**src/rtl/pwm_pkg.sv**
```systemverilog
// Shared types and reset defaults for the PWM parameter loader.
package pwm_pkg;

  typedef enum logic [1:0] {
    IDLE    = 2'd0,
    PENDING = 2'd1,
    COMMIT  = 2'd2
  } loaderState_t;

  localparam int PKG_BIT_WIDTH     = 16;
  localparam int PKG_DEF_MAX_COUNT = 1000;
  localparam int PKG_DEF_COMPARE   = 500;
  localparam int PKG_DEF_STEP      = 1;
  localparam int PKG_DEF_DEAD      = 10;

endpackage

```
**src/rtl/pwm_param_sanitize.sv**
```systemverilog
// Combinational clamp of a requested parameter set into a self-consistent one.
// Each rule builds on the already-corrected MaxCount, so the order matters.
module pwm_param_sanitize #(
  parameter int BIT_WIDTH = pwm_pkg::PKG_BIT_WIDTH
) (
  input  logic [BIT_WIDTH-1:0] rawCompare,
  input  logic [BIT_WIDTH-1:0] rawMaxCount,
  input  logic [BIT_WIDTH-1:0] rawStepSize,
  input  logic [BIT_WIDTH-1:0] rawDeadTime,
  output logic [BIT_WIDTH-1:0] sanCompare,
  output logic [BIT_WIDTH-1:0] sanMaxCount,
  output logic [BIT_WIDTH-1:0] sanStepSize,
  output logic [BIT_WIDTH-1:0] sanDeadTime,
  output logic                 clamped
);

  logic [BIT_WIDTH-1:0] maxFixed;
  logic [BIT_WIDTH-1:0] stepFloor;
  logic [BIT_WIDTH-1:0] halfMax;
  logic                 maxHit;
  logic                 stepZeroHit;
  logic                 stepHit;
  logic                 cmpHit;
  logic                 deadHit;

  always_comb begin
    maxHit      = (rawMaxCount == '0);
    maxFixed    = maxHit ? BIT_WIDTH'(1) : rawMaxCount;

    stepZeroHit = (rawStepSize == '0);
    stepFloor   = stepZeroHit ? BIT_WIDTH'(1) : rawStepSize;
    stepHit     = (stepFloor > maxFixed);
    sanStepSize = stepHit ? maxFixed : stepFloor;

    cmpHit      = (rawCompare > maxFixed);
    sanCompare  = cmpHit ? maxFixed : rawCompare;

    // Dead time may not exceed half the period on either edge of the carrier.
    halfMax     = maxFixed >> 1;
    deadHit     = (rawDeadTime > halfMax);
    sanDeadTime = deadHit ? halfMax : rawDeadTime;

    sanMaxCount = maxFixed;
    clamped     = maxHit | stepZeroHit | stepHit | cmpHit | deadHit;
  end

endmodule

```
**src/rtl/pwm_param_loader.sv**
```systemverilog
// Double-buffered parameter loader: host writes land in a shadow set and are
// promoted atomically to the active PWM outputs on the next carrier period start.
module pwm_param_loader
  import pwm_pkg::*;
#(
  parameter int BIT_WIDTH     = PKG_BIT_WIDTH,
  parameter int DEF_MAX_COUNT = PKG_DEF_MAX_COUNT,
  parameter int DEF_COMPARE   = PKG_DEF_COMPARE,
  parameter int DEF_STEP      = PKG_DEF_STEP,
  parameter int DEF_DEAD      = PKG_DEF_DEAD
) (
  input  logic                 MClk,
  input  logic                 Rst,
  input  logic                 WrValid,
  output logic                 WrReady,
  input  logic [BIT_WIDTH-1:0] WrCompare,
  input  logic [BIT_WIDTH-1:0] WrMaxCount,
  input  logic [BIT_WIDTH-1:0] WrStepSize,
  input  logic [BIT_WIDTH-1:0] WrDeadTime,
  input  logic                 PeriodSync,
  input  logic                 ClearFlags,
  output logic [BIT_WIDTH-1:0] Compare,
  output logic [BIT_WIDTH-1:0] PWMMaxCount,
  output logic [BIT_WIDTH-1:0] TriangleStepSize,
  output logic [BIT_WIDTH-1:0] DeadTimeCount,
  output logic                 Committed,
  output logic                 Pending,
  output logic                 ClampFlag,
  output logic                 OverwriteFlag
);

  typedef struct packed {
    logic [BIT_WIDTH-1:0] compare;
    logic [BIT_WIDTH-1:0] maxCount;
    logic [BIT_WIDTH-1:0] stepSize;
    logic [BIT_WIDTH-1:0] deadTime;
  } paramSet_t;

  localparam paramSet_t DEF_SET = '{
    compare:  BIT_WIDTH'(DEF_COMPARE),
    maxCount: BIT_WIDTH'(DEF_MAX_COUNT),
    stepSize: BIT_WIDTH'(DEF_STEP),
    deadTime: BIT_WIDTH'(DEF_DEAD)
  };

  loaderState_t state;
  loaderState_t stateNext;

  paramSet_t sanSet;
  paramSet_t shadowSet;
  paramSet_t stage2Set;
  paramSet_t activeSet;
  logic      stage2Valid;
  logic      sanClamped;

  logic loadShadow;
  logic loadStage2;
  logic promoteStage2;
  logic commitNow;
  logic overwriteEv;
  logic clampEv;

  pwm_param_sanitize #(
    .BIT_WIDTH (BIT_WIDTH)
  ) uSanitize (
    .rawCompare  (WrCompare),
    .rawMaxCount (WrMaxCount),
    .rawStepSize (WrStepSize),
    .rawDeadTime (WrDeadTime),
    .sanCompare  (sanSet.compare),
    .sanMaxCount (sanSet.maxCount),
    .sanStepSize (sanSet.stepSize),
    .sanDeadTime (sanSet.deadTime),
    .clamped     (sanClamped)
  );

  // NOTE: sequential state uses non-blocking assignments so every register
  // samples the pre-edge values, independent of block evaluation order.
  always_ff @(posedge MClk) begin
    if (Rst) state <= IDLE;
    else     state <= stateNext;
  end

  // NOTE: every output of this block gets a default first so no path through
  // the case leaves a signal unassigned, which would infer a latch.
  always_comb begin
    stateNext     = state;
    WrReady       = 1'b1;
    Committed     = 1'b0;
    loadShadow    = 1'b0;
    loadStage2    = 1'b0;
    promoteStage2 = 1'b0;
    commitNow     = 1'b0;
    overwriteEv   = 1'b0;
    // WrReady depends only on state, so WrValid alone qualifies a transfer here.
    case (state)
      IDLE: begin
        if (WrValid) begin
          loadShadow = 1'b1;
          stateNext  = PENDING;
        end
      end
      PENDING: begin
        if (PeriodSync) begin
          commitNow  = 1'b1;
          loadStage2 = WrValid;
          stateNext  = COMMIT;
        end else if (WrValid) begin
          loadShadow  = 1'b1;
          overwriteEv = 1'b1;
        end
      end
      COMMIT: begin
        WrReady   = 1'b0;
        Committed = 1'b1;
        if (stage2Valid) begin
          promoteStage2 = 1'b1;
          stateNext     = PENDING;
        end else begin
          stateNext = IDLE;
        end
      end
      default: stateNext = IDLE;
    endcase
  end

  assign clampEv = (loadShadow | loadStage2) & sanClamped;
  assign Pending = (state == PENDING) | stage2Valid;

  // NOTE: the shadow registers are reset as well, so a reset mid-transaction
  // can never leak a stale set into a later commit.
  always_ff @(posedge MClk) begin
    if (Rst) begin
      shadowSet   <= '0;
      stage2Set   <= '0;
      stage2Valid <= 1'b0;
      activeSet   <= DEF_SET;
    end else begin
      if (loadShadow)         shadowSet <= sanSet;
      else if (promoteStage2) shadowSet <= stage2Set;

      if (loadStage2) begin
        stage2Set   <= sanSet;
        stage2Valid <= 1'b1;
      end else if (promoteStage2) begin
        stage2Valid <= 1'b0;
      end

      if (commitNow) activeSet <= shadowSet;
    end
  end

  // A set event in the same cycle as ClearFlags keeps the flag raised.
  always_ff @(posedge MClk) begin
    if (Rst) begin
      ClampFlag     <= 1'b0;
      OverwriteFlag <= 1'b0;
    end else begin
      if (clampEv)         ClampFlag <= 1'b1;
      else if (ClearFlags) ClampFlag <= 1'b0;

      if (overwriteEv)     OverwriteFlag <= 1'b1;
      else if (ClearFlags) OverwriteFlag <= 1'b0;
    end
  end

  assign Compare          = activeSet.compare;
  assign PWMMaxCount      = activeSet.maxCount;
  assign TriangleStepSize = activeSet.stepSize;
  assign DeadTimeCount    = activeSet.deadTime;

endmodule

```
**config.mk**
```make
export PLATFORM = ihp-sg13g2
export DESIGN_NAME = pwm_param_loader
export DESIGN_NICKNAME = d
export VERILOG_FILES = /design/src/rtl/pwm_pkg.sv /design/src/rtl/pwm_param_sanitize.sv /design/src/rtl/pwm_param_loader.sv
export SDC_FILE = /design/constraint.sdc
export NUM_CORES = 1
export LEC_CHECK = 0
export ABC_CLOCK_PERIOD_IN_PS = 3980
export BUFFER_PORTS_ARGS = -buffer_cell sg13g2_buf_1
export CORE_ASPECT_RATIO = 1.1
export CORE_MARGIN = 20
export CORE_UTILIZATION = 63
export CTS_BUF_LIST = sg13g2_buf_16
export CTS_CLUSTER_SIZE = 8
export DETAILED_ROUTE_END_ITERATION = 6
export PLACE_DENSITY = 0.87
export SYNTH_ARGS = -nofsm -noshare
export SYNTH_HDL_FRONTEND = slang
export SYNTH_SLANG_ARGS = --single-unit
```
**constraint.sdc**
```tcl
create_clock -name MClk -period 3.98 [get_ports MClk]
set_input_delay 0.398 -clock MClk [delete_from_list [all_inputs] [get_ports MClk]]
set_output_delay 0.398 -clock MClk [all_outputs]
set_load 0.05 [all_outputs]
```
Word level (Yosys, flattened, before mapping)
Index checks and enable logic that the tools add are counted.

Flip-flop bits (word level): 197. Input port bits: 69. Output and inout bits: 69. Word-level logic and storage cells: 66.

Order comparisons: 3. Equality and inequality tests: 4. Muxes and demuxes: 28. Bitwise logic cells: 7. Reduce and logical (&&, ||, !) cells: 8.

Operators by type and width (number): 64-bit 2-to-1 mux (2); 16-bit 2-to-1 mux (5); 16-bit greater-than comparator (2); 16-bit zero test (2); 1-bit 2-to-1 mux (17); 16-bit by 15-bit greater-than comparator with 1-bit output (1); 2-bit nonzero test (4); 1-bit bitwise OR (6); 2-bit case mux with 3 select lines (1); 2-bit 2-to-1 mux (2); 2-bit inequality test (second input constant) (2); 2-bit by 1-bit equality test with 1-bit output (second input constant) (1); 2-bit equality test (second input constant) (1); 2-bit zero test (1); 1-bit case mux with 2 select lines (1); 2-bit AND reduction (1); 1-bit bitwise AND (1).

Depth between registers and ports, before layout
Gate-level depths: netlist of run 1.

Depth after elaboration: 8. Mapped depth: 12. Mapped depth without buffers: 8.

Modules after synthesis
From an unflattened synthesis of run 1, not the netlist that was laid out.

Cells, all modules: 1260. Area total of the unflattened synthesis: 20192.1 um^2.

By module, submodules not included: pwm_param_loader (instances 1, cells an instance 962, area an instance 16786.6 um^2, sequential area each 9650.8 um^2); pwm_param_sanitize (instances 1, cells an instance 298, area an instance 3405.4 um^2, sequential area each 0.0 um^2).

Worst setup path after synthesis of run 1
No wires, ideal clock.

Path kind: input port to flip-flop. From: input WrMaxCount[5]. To: register shadowSet[51] (netlist bit). Setup time: 124 ps. Data arrival time: 1646 ps. Required time: 3856 ps. Path slack: 2211 ps. Cell stages on the path: 11. Path buffers: 3. Path through: buf_4 -> nor4_2 -> nand4_1 -> a22oi_1 -> o21ai_1 -> a221oi_1 -> buf_4 -> buf_16 -> mux2_2 -> o21ai_1 -> nor2_1.

Cells in the longest elaborated chain, start to end: 5.

Ends and longest elaborated chain: start, declared (RTL line pwm_param_loader.sv:17) `input logic [BIT_WIDTH-1:0] WrMaxCount,`; 16-bit zero test (RTL line pwm_param_sanitize.sv:27) `maxHit = (rawMaxCount == '0);`; 16-bit 2-to-1 mux * (RTL line pwm_param_sanitize.sv:28) `maxFixed = maxHit ? BIT_WIDTH'(1) : rawMaxCount;`; 16-bit greater-than comparator (RTL line pwm_param_sanitize.sv:35) `cmpHit = (rawCompare > maxFixed);`; 16-bit 2-to-1 mux * (RTL line pwm_param_sanitize.sv:36) `sanCompare = cmpHit ? maxFixed : rawCompare;`; 64-bit 2-to-1 mux * (RTL line pwm_param_loader.sv:139) `if (loadShadow) shadowSet <= sanSet;`; end signal, assigned (RTL line pwm_param_loader.sv:139); end signal, assigned (RTL line pwm_param_loader.sv:140) `else if (promoteStage2) shadowSet <= stage2Set;`; end, declared (RTL line pwm_param_loader.sv:50) `paramSet_t shadowSet;`.

Every way passes the cells marked *; elsewhere a longest branch is shown, timed or not. A chain may end at the register's enable or synchronous reset.

Worst setup path after layout of run 1
From: input WrMaxCount[3]. To: register shadowSet[62] (netlist bit).

The elaborated chain is that of the path after synthesis.

==> flow_summary.ini, run 1 <==
[synth]
ys_seq_area_frac = 0.486
synth.avg_cell_area_um2 = 16.0
synth.area.top_cells = dfrbpq_1, nand2_1, mux2_1
synth.largest_area_cell = dfrbpq_1
synth_cell_types = 37
yosysTopAreaCellShare = 0.486
synth_seq_cells = 196
netlist_area_um2 = 19800
yosysWarningCount = 1
syn-instance-count = 1234

[timing]
final.setup.tns_ns = 0
worst_slew_pin_slew_ns = 0.583
fmax_mhz = 425
drv_slew = 0
drv_fanout = 1
setup_violations = 0
final.min_clock_period_ns = 2.35
rsz0062_at_grt = no
timing.slew.headroom = 0.767
hold_viol = 0
clock_skew_ns = 0.00657
min_period_over_period = 0.591

[floorplan]
start_util = 0.647
well_tap_count = 0
core_um2 = 30600
design.die.area_um2 = 47200
io_pins = 138
rows = 48
die_h_um = 226
die_w_um = 209

[run]
cap_violations = 0

[routing]
ant_nets = 0
firstDrtPassIters = 5
drt_iter0_markers = 823
num_vias = 10500
totalWireLength_mm = 48.4
drc = 0
wl_per_cell_um = 29.6
vias_per_cell = 6.40

[clocking]
clock_sink_count = 196
cts_root_buf = buf_16
cts_hold_buf = 0
ctsResizeCount = 0
clk_latency_ns = 0.29
cts_buffers = 49
htree_levels = 5
cts_tree = built
cts_setup_buffers = 0
cts.clk_slew.worst_paths_ns = 0.02
clockBufferDepth = 3

[placement]
hpwl_mm = 36.0
dp_cells = 1584
portBuffers = 137
placed_cell_area_um2 = 21900
place.gp.congestion = 0.587

[setup_path]
path_max_fanout = 8
path_class = in -> reg
worstSetupEndpointType = flip-flop
arrival_ns = 2.52
start_kind = input pin
required_ns = 4.15

[layout]
fin_area_um2 = 24200
diodes = 0
drive_above_1_share = 0.0489
multiInputGateArea_um2 = 8780
area_delta_synth_final_pct = 22.3
fill_cells = 1183
utilization = 0.791
fin_nets = 1704
final_cells = 1637
seq_area_um2 = 9600

[grt]
grt_pass1_wl_mm = 73.5
grt_pass1_vias = 10300
antenna_found_initial = 0
grt-ovfl-total = 0
track_usage = 0.136
grt_max_degree = 17

[min_path]
hold_class = reg -> reg

[status]
violations = max-fanout violations
status = complete, but fails checks

[power_and_ir_drop]
total_leakage_power_uw = 0.575
peakVddDrop_mv = 5.30
powerDensity_nw_per_um2 = 241
## stage by stage
step	hold WS [ns]	setup slack, ns	power [µW]
after floorplan	0.259	2.21	3190
after global placement	0.271	1.53	3300
after detailed placement	0.277	1.43	3310
after CTS	0.292	1.73	5810
after global routing	0.298	1.53	5960
final	0.291	1.63	5820
## Yosys cell counts (all sizes together)
cell and number:
dfrbpq 196, xor2 15, nand3b 5, a221oi 12, a22oi 29, or2 8, nor2 99, tiehi 1
a21oi 141, or4 6, nand2 213, and2 9, or3 1, nor4 12, nand4 13, buf 109
nor3 24, a21o 1, mux2 84, inv 39, xnor2 6, nand3 51, nor2b 21, nand2b 38
o21ai 96, and4 4, and3 1
## flip-flops by register name (all words and copies together), names as in the netlist
register / cells
ClampFlag: 1
Compare: 16
DeadTimeCount: 16
OverwriteFlag: 1
PWMMaxCount: 16
TriangleStepSize: 16
shadowSet: 64
stage2Set: 63
stage2Valid: 1
state: 2
## per-layer routing
layer	wire length (µm)	part of all wire	up-vias	GRT usage
Metal2	21800	0.45	4809	0.326
Metal3	22200	0.46	666	0.217
Metal4	4330	0.089	15	0.0126
Metal1	-	-	4982	-
Metal5	75	0.0015	-	0
## report_power, final
| part | switching [µW] | internal, µW |
|---|---|---|
| Sequential | 42.9 | 2780 |
| Clock | 712 | 1790 |
| Combinational | 328 | 171 |
| Total | 1080 | 4740 |
## final cells by class
class	count	area share
clock buffer	49	0.0919
clock inverter	4	0.000901
inverter	39	0.00878
multi-input combinational	889	0.363
sequential	196	0.397
tie	196	0.0588
timing repair buffer	264	0.0793
## worst max-delay path: stages
cell	delay (ns)
buf_1	0.18
nor4_2	0.16
nand4_1	0.30
a22oi_1	0.16
o21ai_1	0.08
a221oi_1	0.50
buf_1	0.34
mux2_1	0.24
o21ai_1	0.13
nor2_1	0.05
## cells by family after synthesis
| family | count (synthesis) | share of synthesized area |
|---|---|---|
| other | 1 | 0.000367 |
| xor gates and xnor gates | 21 | 0.0154 |
| DFF | 196 | 0.486 |
| buffers and inverters | 148 | 0.0702 |
| and+or+nand+nor | 505 | 0.214 |
| muxes | 84 | 0.0779 |
| AOI/OAI and AO/OA | 279 | 0.136 |
## cell usage in the layout (no fill, tap or decap), types with 29 or more instances in the layout
cell type  count
a21oi_1      134
a22oi_1       29
buf_1        264
buf_16        49
dfrbpq_1     196
inv_1         43
mux2_1        75
nand2_1      206
nand2b_1      37
nand3_1       51
nor2_1        98
o21ai_1       96
tiehi        196
## path summary, 6_finish.rpt
path,start,cells after the start,slack [ns],end
max,WrMaxCount[3],10,1.63,shadowSet[62]
min,shadowSet[15],1,0.29,shadowSet[15]
max reg2reg,state[0],9,1.98,stage2Set[0]
min reg2reg,shadowSet[15],1,0.29,shadowSet[15]
Power figures use the tool's default switching activity.
==> inputs of run 2 (changes only) <==
- ABC_CLOCK_PERIOD_IN_PS: 3980 -> 1920
- CORE_UTILIZATION: 63 -> 53
- PLACE_DENSITY: 0.87 -> 0.78
- clock period: 3.98 -> 1.92 ns (I/O delays scaled with it)
==> flow_summary.ini, run 2 (synthesized netlist as in run 1, its figures left out) <==
[routing]
wl_per_cell_um = 28.1
drc = 0
vias_per_cell = 6.01
ant_nets = 0
drt_iter0_markers = 718
totalWireLength_mm = 47.3
firstDrtPassIters = 4
num_vias = 10100

[timing]
hold_viol = 0
worst_slew_pin_slew_ns = 0.326
final.min_clock_period_ns = 1.79
fin_hold_ws_ns = 0.160
setup_violations = 0
drv_slew = 0
clock_skew_ns = 0.0124
timing.slew.headroom = 0.870
timing.final.ws_setup_ns = 0.134
min_period_over_period = 0.930
rsz0062_at_grt = no
fmax_mhz = 560
drv_fanout = 1

[layout]
largest_reg_flops = 64
top_regs = shadowSet (64), stage2Set (63)
fill_cells = 1760
diodes = 0
final_common_cell = buf_1
area_delta_synth_final_pct = 24.4
top_register = shadowSet
final_cell_mix = buf_1, nand2_1, dfrbpq_1, tiehi, a21oi_1
drive_above_1_share = 0.0606
fin_nets = 1749

[power_and_ir_drop]
peakVddDrop_mv = 12.6
power_uw = 12100
total_leakage_power_uw = 0.869
powerDensity_nw_per_um2 = 490

[floorplan]
io_pins = 138
die_w_um = 224
die_h_um = 243
design.die.area_um2 = 54400
rows = 52
core_um2 = 36100
start_util = 0.547
well_tap_count = 0

[setup_path]
regToRegStartpoint = state[0]
rrSetupSlack_ns = 0.22
worstSetupEndpointType = flip-flop
path_cells = buf_1 > buf_2 > inv_1 > a221oi_1 > nand3_1 > nor4_2 > o21ai_1 > a22oi_1 > buf_8 > buf_8 > buf_1 > buf_1 > nor2b_1 > a221oi_1
path_common_cell = buf_1
path_class = in -> reg
setup.worst_path.start = WrMaxCount[15]
ff2ff_path_depth = 7
worst_path_max_delay_cell = buf_1
arrival_ns = 1.93
path_max_fanout = 8
r2r-end = stage2Set[56]
start_kind = input pin
required_ns = 2.06
critPathMaxStageDelay_ns = 0.18

[clocking]
clockBufferDepth = 3
cts_hold_buf = 0
clk_latency_ns = 0.29
clock_sink_count = 196
ctsResizeCount = 0
cts_root_buf = buf_16
cts_tree = built
cts_buffers = 49
htree_levels = 5
cts.clk_slew.worst_paths_ns = 0.02

[min_path]
min_to = OverwriteFlag
hold_path_depth = 3
hold_class = in -> reg
hold_path_startpoint = ClearFlags

[status]
status = complete, but fails checks
violations = max-fanout violations

[grt]
grt_pass1_wl_mm = 71.5
antenna_found_initial = 0
grt_max_degree = 17
grt-ovfl-total = 0
track_usage = 0.115
grt_pass1_vias = 10100

[placement]
dp_slack_ns = -0.142
portBuffers = 137
place.gp.congestion = 0.565
hpwl_mm = 37.8

[run]
cap_violations = 0
run 2: power by group:
| group | switching, µW | internal, µW | total [µW] |
|---|---|---|---|
| Combinational | 678 | 384 | 1060 |
| Clock | 1450 | 3700 | 5150 |
| Sequential | 84.9 | 5760 | 5850 |
| Total | 2210 | 9850 | 12100 |
run 2: worst max path at each step:
stage | to | slack, ns
3_3_place_gp | shadowSet[30] | 0.05
2_1_floorplan | shadowSet[55] | 0.24
3_5_place_dp | ClampFlag | -0.14
5_1_grt | ClampFlag | 0.03
6_report | ClampFlag | 0.13
4_1_cts | ClampFlag | 0.16
run 2: cell type report:
class,instances,area (µm²),area share
inverter,39,212,0.00863
timing repair buffer,309,2330,0.0949
clock inverter,4,21.8,0.000885
sequential,196,9600,0.390
tie,196,1420,0.0578
clock buffer,49,2220,0.0904
multi-input combinational,889,8780,0.357
run 2: per-layer routing:
metal   wire length, µm  track usage
Metal4             2400      0.00213
Metal3            22100        0.188
Metal5               72            0
Metal2            22700        0.280
run 2: stage by stage:
step | util | TNS, ns | std cells | instance area [µm²]
floorplan | - | 0 | 1429 | 21200
global placement | 0.618 | 0 | 1627 | 22300
detailed placement | 0.618 | -0.714 | 1628 | 22300
CTS | 0.680 | 0 | 1681 | 24600
global route | 0.681 | 0 | 1682 | 24600
finish | 0.681 | 0 | 1682 | 24600
run 2: worst max-delay path: cells and delay by family:
kind                   cells  cell delay [ns]
AO/OA/AOI/OAI              4             0.54
buffers and inverters      7             0.89
AND/OR/NAND/NOR            3             0.30
run 2: timing repair:
item                       CTS  global route
setup endpoints to repair    0             2
hold endpoints to repair     0             0
setup buffers                0             1
==> inputs of run 3 (changes only) <==
- RECOVER_POWER: not set -> 50
==> flow_summary.ini, run 3 (synthesized netlist as in run 1, its figures left out) <==
[clocking]
cts_hold_buf = 0
clk_latency_ns = 0.29
ctsResizeCount = 0
htree_levels = 5
cts_buffers = 49
clockBufferDepth = 3
cts.clk_slew.worst_paths_ns = 0.02
cts_root_buf = buf_16
clock_sink_count = 196
cts_tree = built

[min_path]
min_to = OverwriteFlag
hold_class = in -> reg
hold_path_startpoint = ClearFlags
hold_path_depth = 3

[layout]
fin_nets = 1749
diodes = 0
multiInputGateArea_um2 = 8780
seq_area_um2 = 9600
final_common_cell = buf_1
largest_reg_flops = 64
top_register = shadowSet
top_regs = shadowSet (64), stage2Set (63)
fin_area_um2 = 24600
final_cell_mix = buf_1, nand2_1, dfrbpq_1, tiehi, a21oi_1
area_delta_synth_final_pct = 24.3
drive_above_1_share = 0.0583
fill_cells = 1763

[power_and_ir_drop]
powerDensity_nw_per_um2 = 491
total_leakage_power_uw = 0.869
peakVddDrop_mv = 12.6

[run]
cap_violations = 0

[placement]
placed_cell_area_um2 = 22300
portBuffers = 137
hpwl_mm = 37.8
place.gp.congestion = 0.565

[timing]
rsz0062_at_grt = no
hold_viol = 0
drv_fanout = 1
worst_slew_pin_slew_ns = 0.350
drv_slew = 0
timing.slew.headroom = 0.860
final.min_clock_period_ns = 1.78
clock_skew_ns = 0.0113
fmax_mhz = 562
min_period_over_period = 0.927
setup_violations = 0
fin_hold_ws_ns = 0.149

[setup_path]
regToRegStartpoint = state[0]
worst_path_max_delay_cell = buf_1
worst-path-buf-inv = 7
ff2ff_path_depth = 8
path_cells = buf_1 > buf_2 > inv_1 > a221oi_1 > nand3_1 > nor4_2 > o21ai_1 > a22oi_1 > buf_8 > buf_8 > buf_1 > buf_1 > nor2b_1 > a221oi_1
path_max_fanout = 8
worstSetupEndpointType = flip-flop
r2r-end = stage2Set[51]
path_delay_family = buffers and inverters
path_common_cell = buf_1
path_class = in -> reg
critPathMaxStageDelay_ns = 0.18
start_kind = input pin
rrSetupSlack_ns = 0.21
arrival_ns = 1.92
required_ns = 2.06

[routing]
num_vias = 10100
wl_per_cell_um = 28.1
ant_nets = 0
firstDrtPassIters = 5
wl_metal3_mm = 22.3
drc = 0
drt_iter0_markers = 735
vias_per_cell = 5.99
totalWireLength_mm = 47.3
wl_metal4_mm = 2.44
wl_metal2_mm = 22.6

[grt]
antenna_found_initial = 0
grt_pass1_wl_mm = 71.5
grt_max_degree = 17
grt_pass1_vias = 10100
track_usage = 0.115
grt-ovfl-total = 0

[status]
violations = max-fanout violations
status = complete, but fails checks

[floorplan]
rows = 52
design.die.area_um2 = 54400
start_util = 0.547
die_w_um = 224
die_h_um = 243
io_pins = 138
core_um2 = 36100
well_tap_count = 0
## run 3: cell types whose count changed in the layout (fill, tap and decap cells not counted)
cell / previous run / this run
buf_2: 16 / 13
buf_1: 287 / 291
buf_4: 4 / 3
## run 3: tightest hold or removal path, stage by stage
cell,delay [ns]
buf_1,0.08
nand2b_1,0.08
a21oi_1,0.05
## run 3: repair_timing
item                                    in CTS  in global routing
endpoints found under the setup margin       0                  2
setup buffers                                0                  1
endpoints found under the hold margin        0                  0
## run 3: worst max path at each step
stage | from | end | slack [ns] | cells after the start
final | WrMaxCount[15] | ClampFlag | 0.14 | 14
after global routing | WrMaxCount[15] | ClampFlag | 0.03 | 14
after CTS | WrMaxCount[13] | ClampFlag | 0.16 | 13
after detailed placement | WrMaxCount[13] | ClampFlag | -0.14 | 13
after global placement | WrMaxCount[13] | shadowSet[30] | 0.05 | 11
after floorplan | state[0] | shadowSet[55] | 0.24 | 8
## run 3: power breakdown
part           internal, µW  total [µW]  switching, µW
sequential             5760        5850           84.5
combinational           383        1060            677
clock                  3700        5150           1450
total                  9850       12100           2210
## run 3: metal layers
metal | global-route usage | share of wire | up-vias
Metal5 | 0 | 0.00021 | -
Metal4 | 0.00213 | 0.052 | 4
Metal3 | 0.188 | 0.47 | 361
Metal2 | 0.280 | 0.48 | 4650
Metal1 | - | - | 5068
## run 3: metrics by stage
step                      power [µW]  std cells   util  TNS [ns]  setup WS [ns]
after floorplan                 6610       1429      -         0          0.240
after global placement          6890       1627  0.618         0         0.0455
after detailed placement        6910       1628  0.618    -0.714         -0.142
after CTS                      12100       1681  0.680         0          0.164
after global routing           12400       1682  0.680         0         0.0254
final                          12100       1682  0.680         0          0.141
## run 3: final cells by class
cell class	count	area share
timing repair buffer	309	0.0944
clock buffer	49	0.0904
clock inverter	4	0.000886
inverter	39	0.00864
multi-input combinational	889	0.357
tie	196	0.0579
sequential	196	0.391
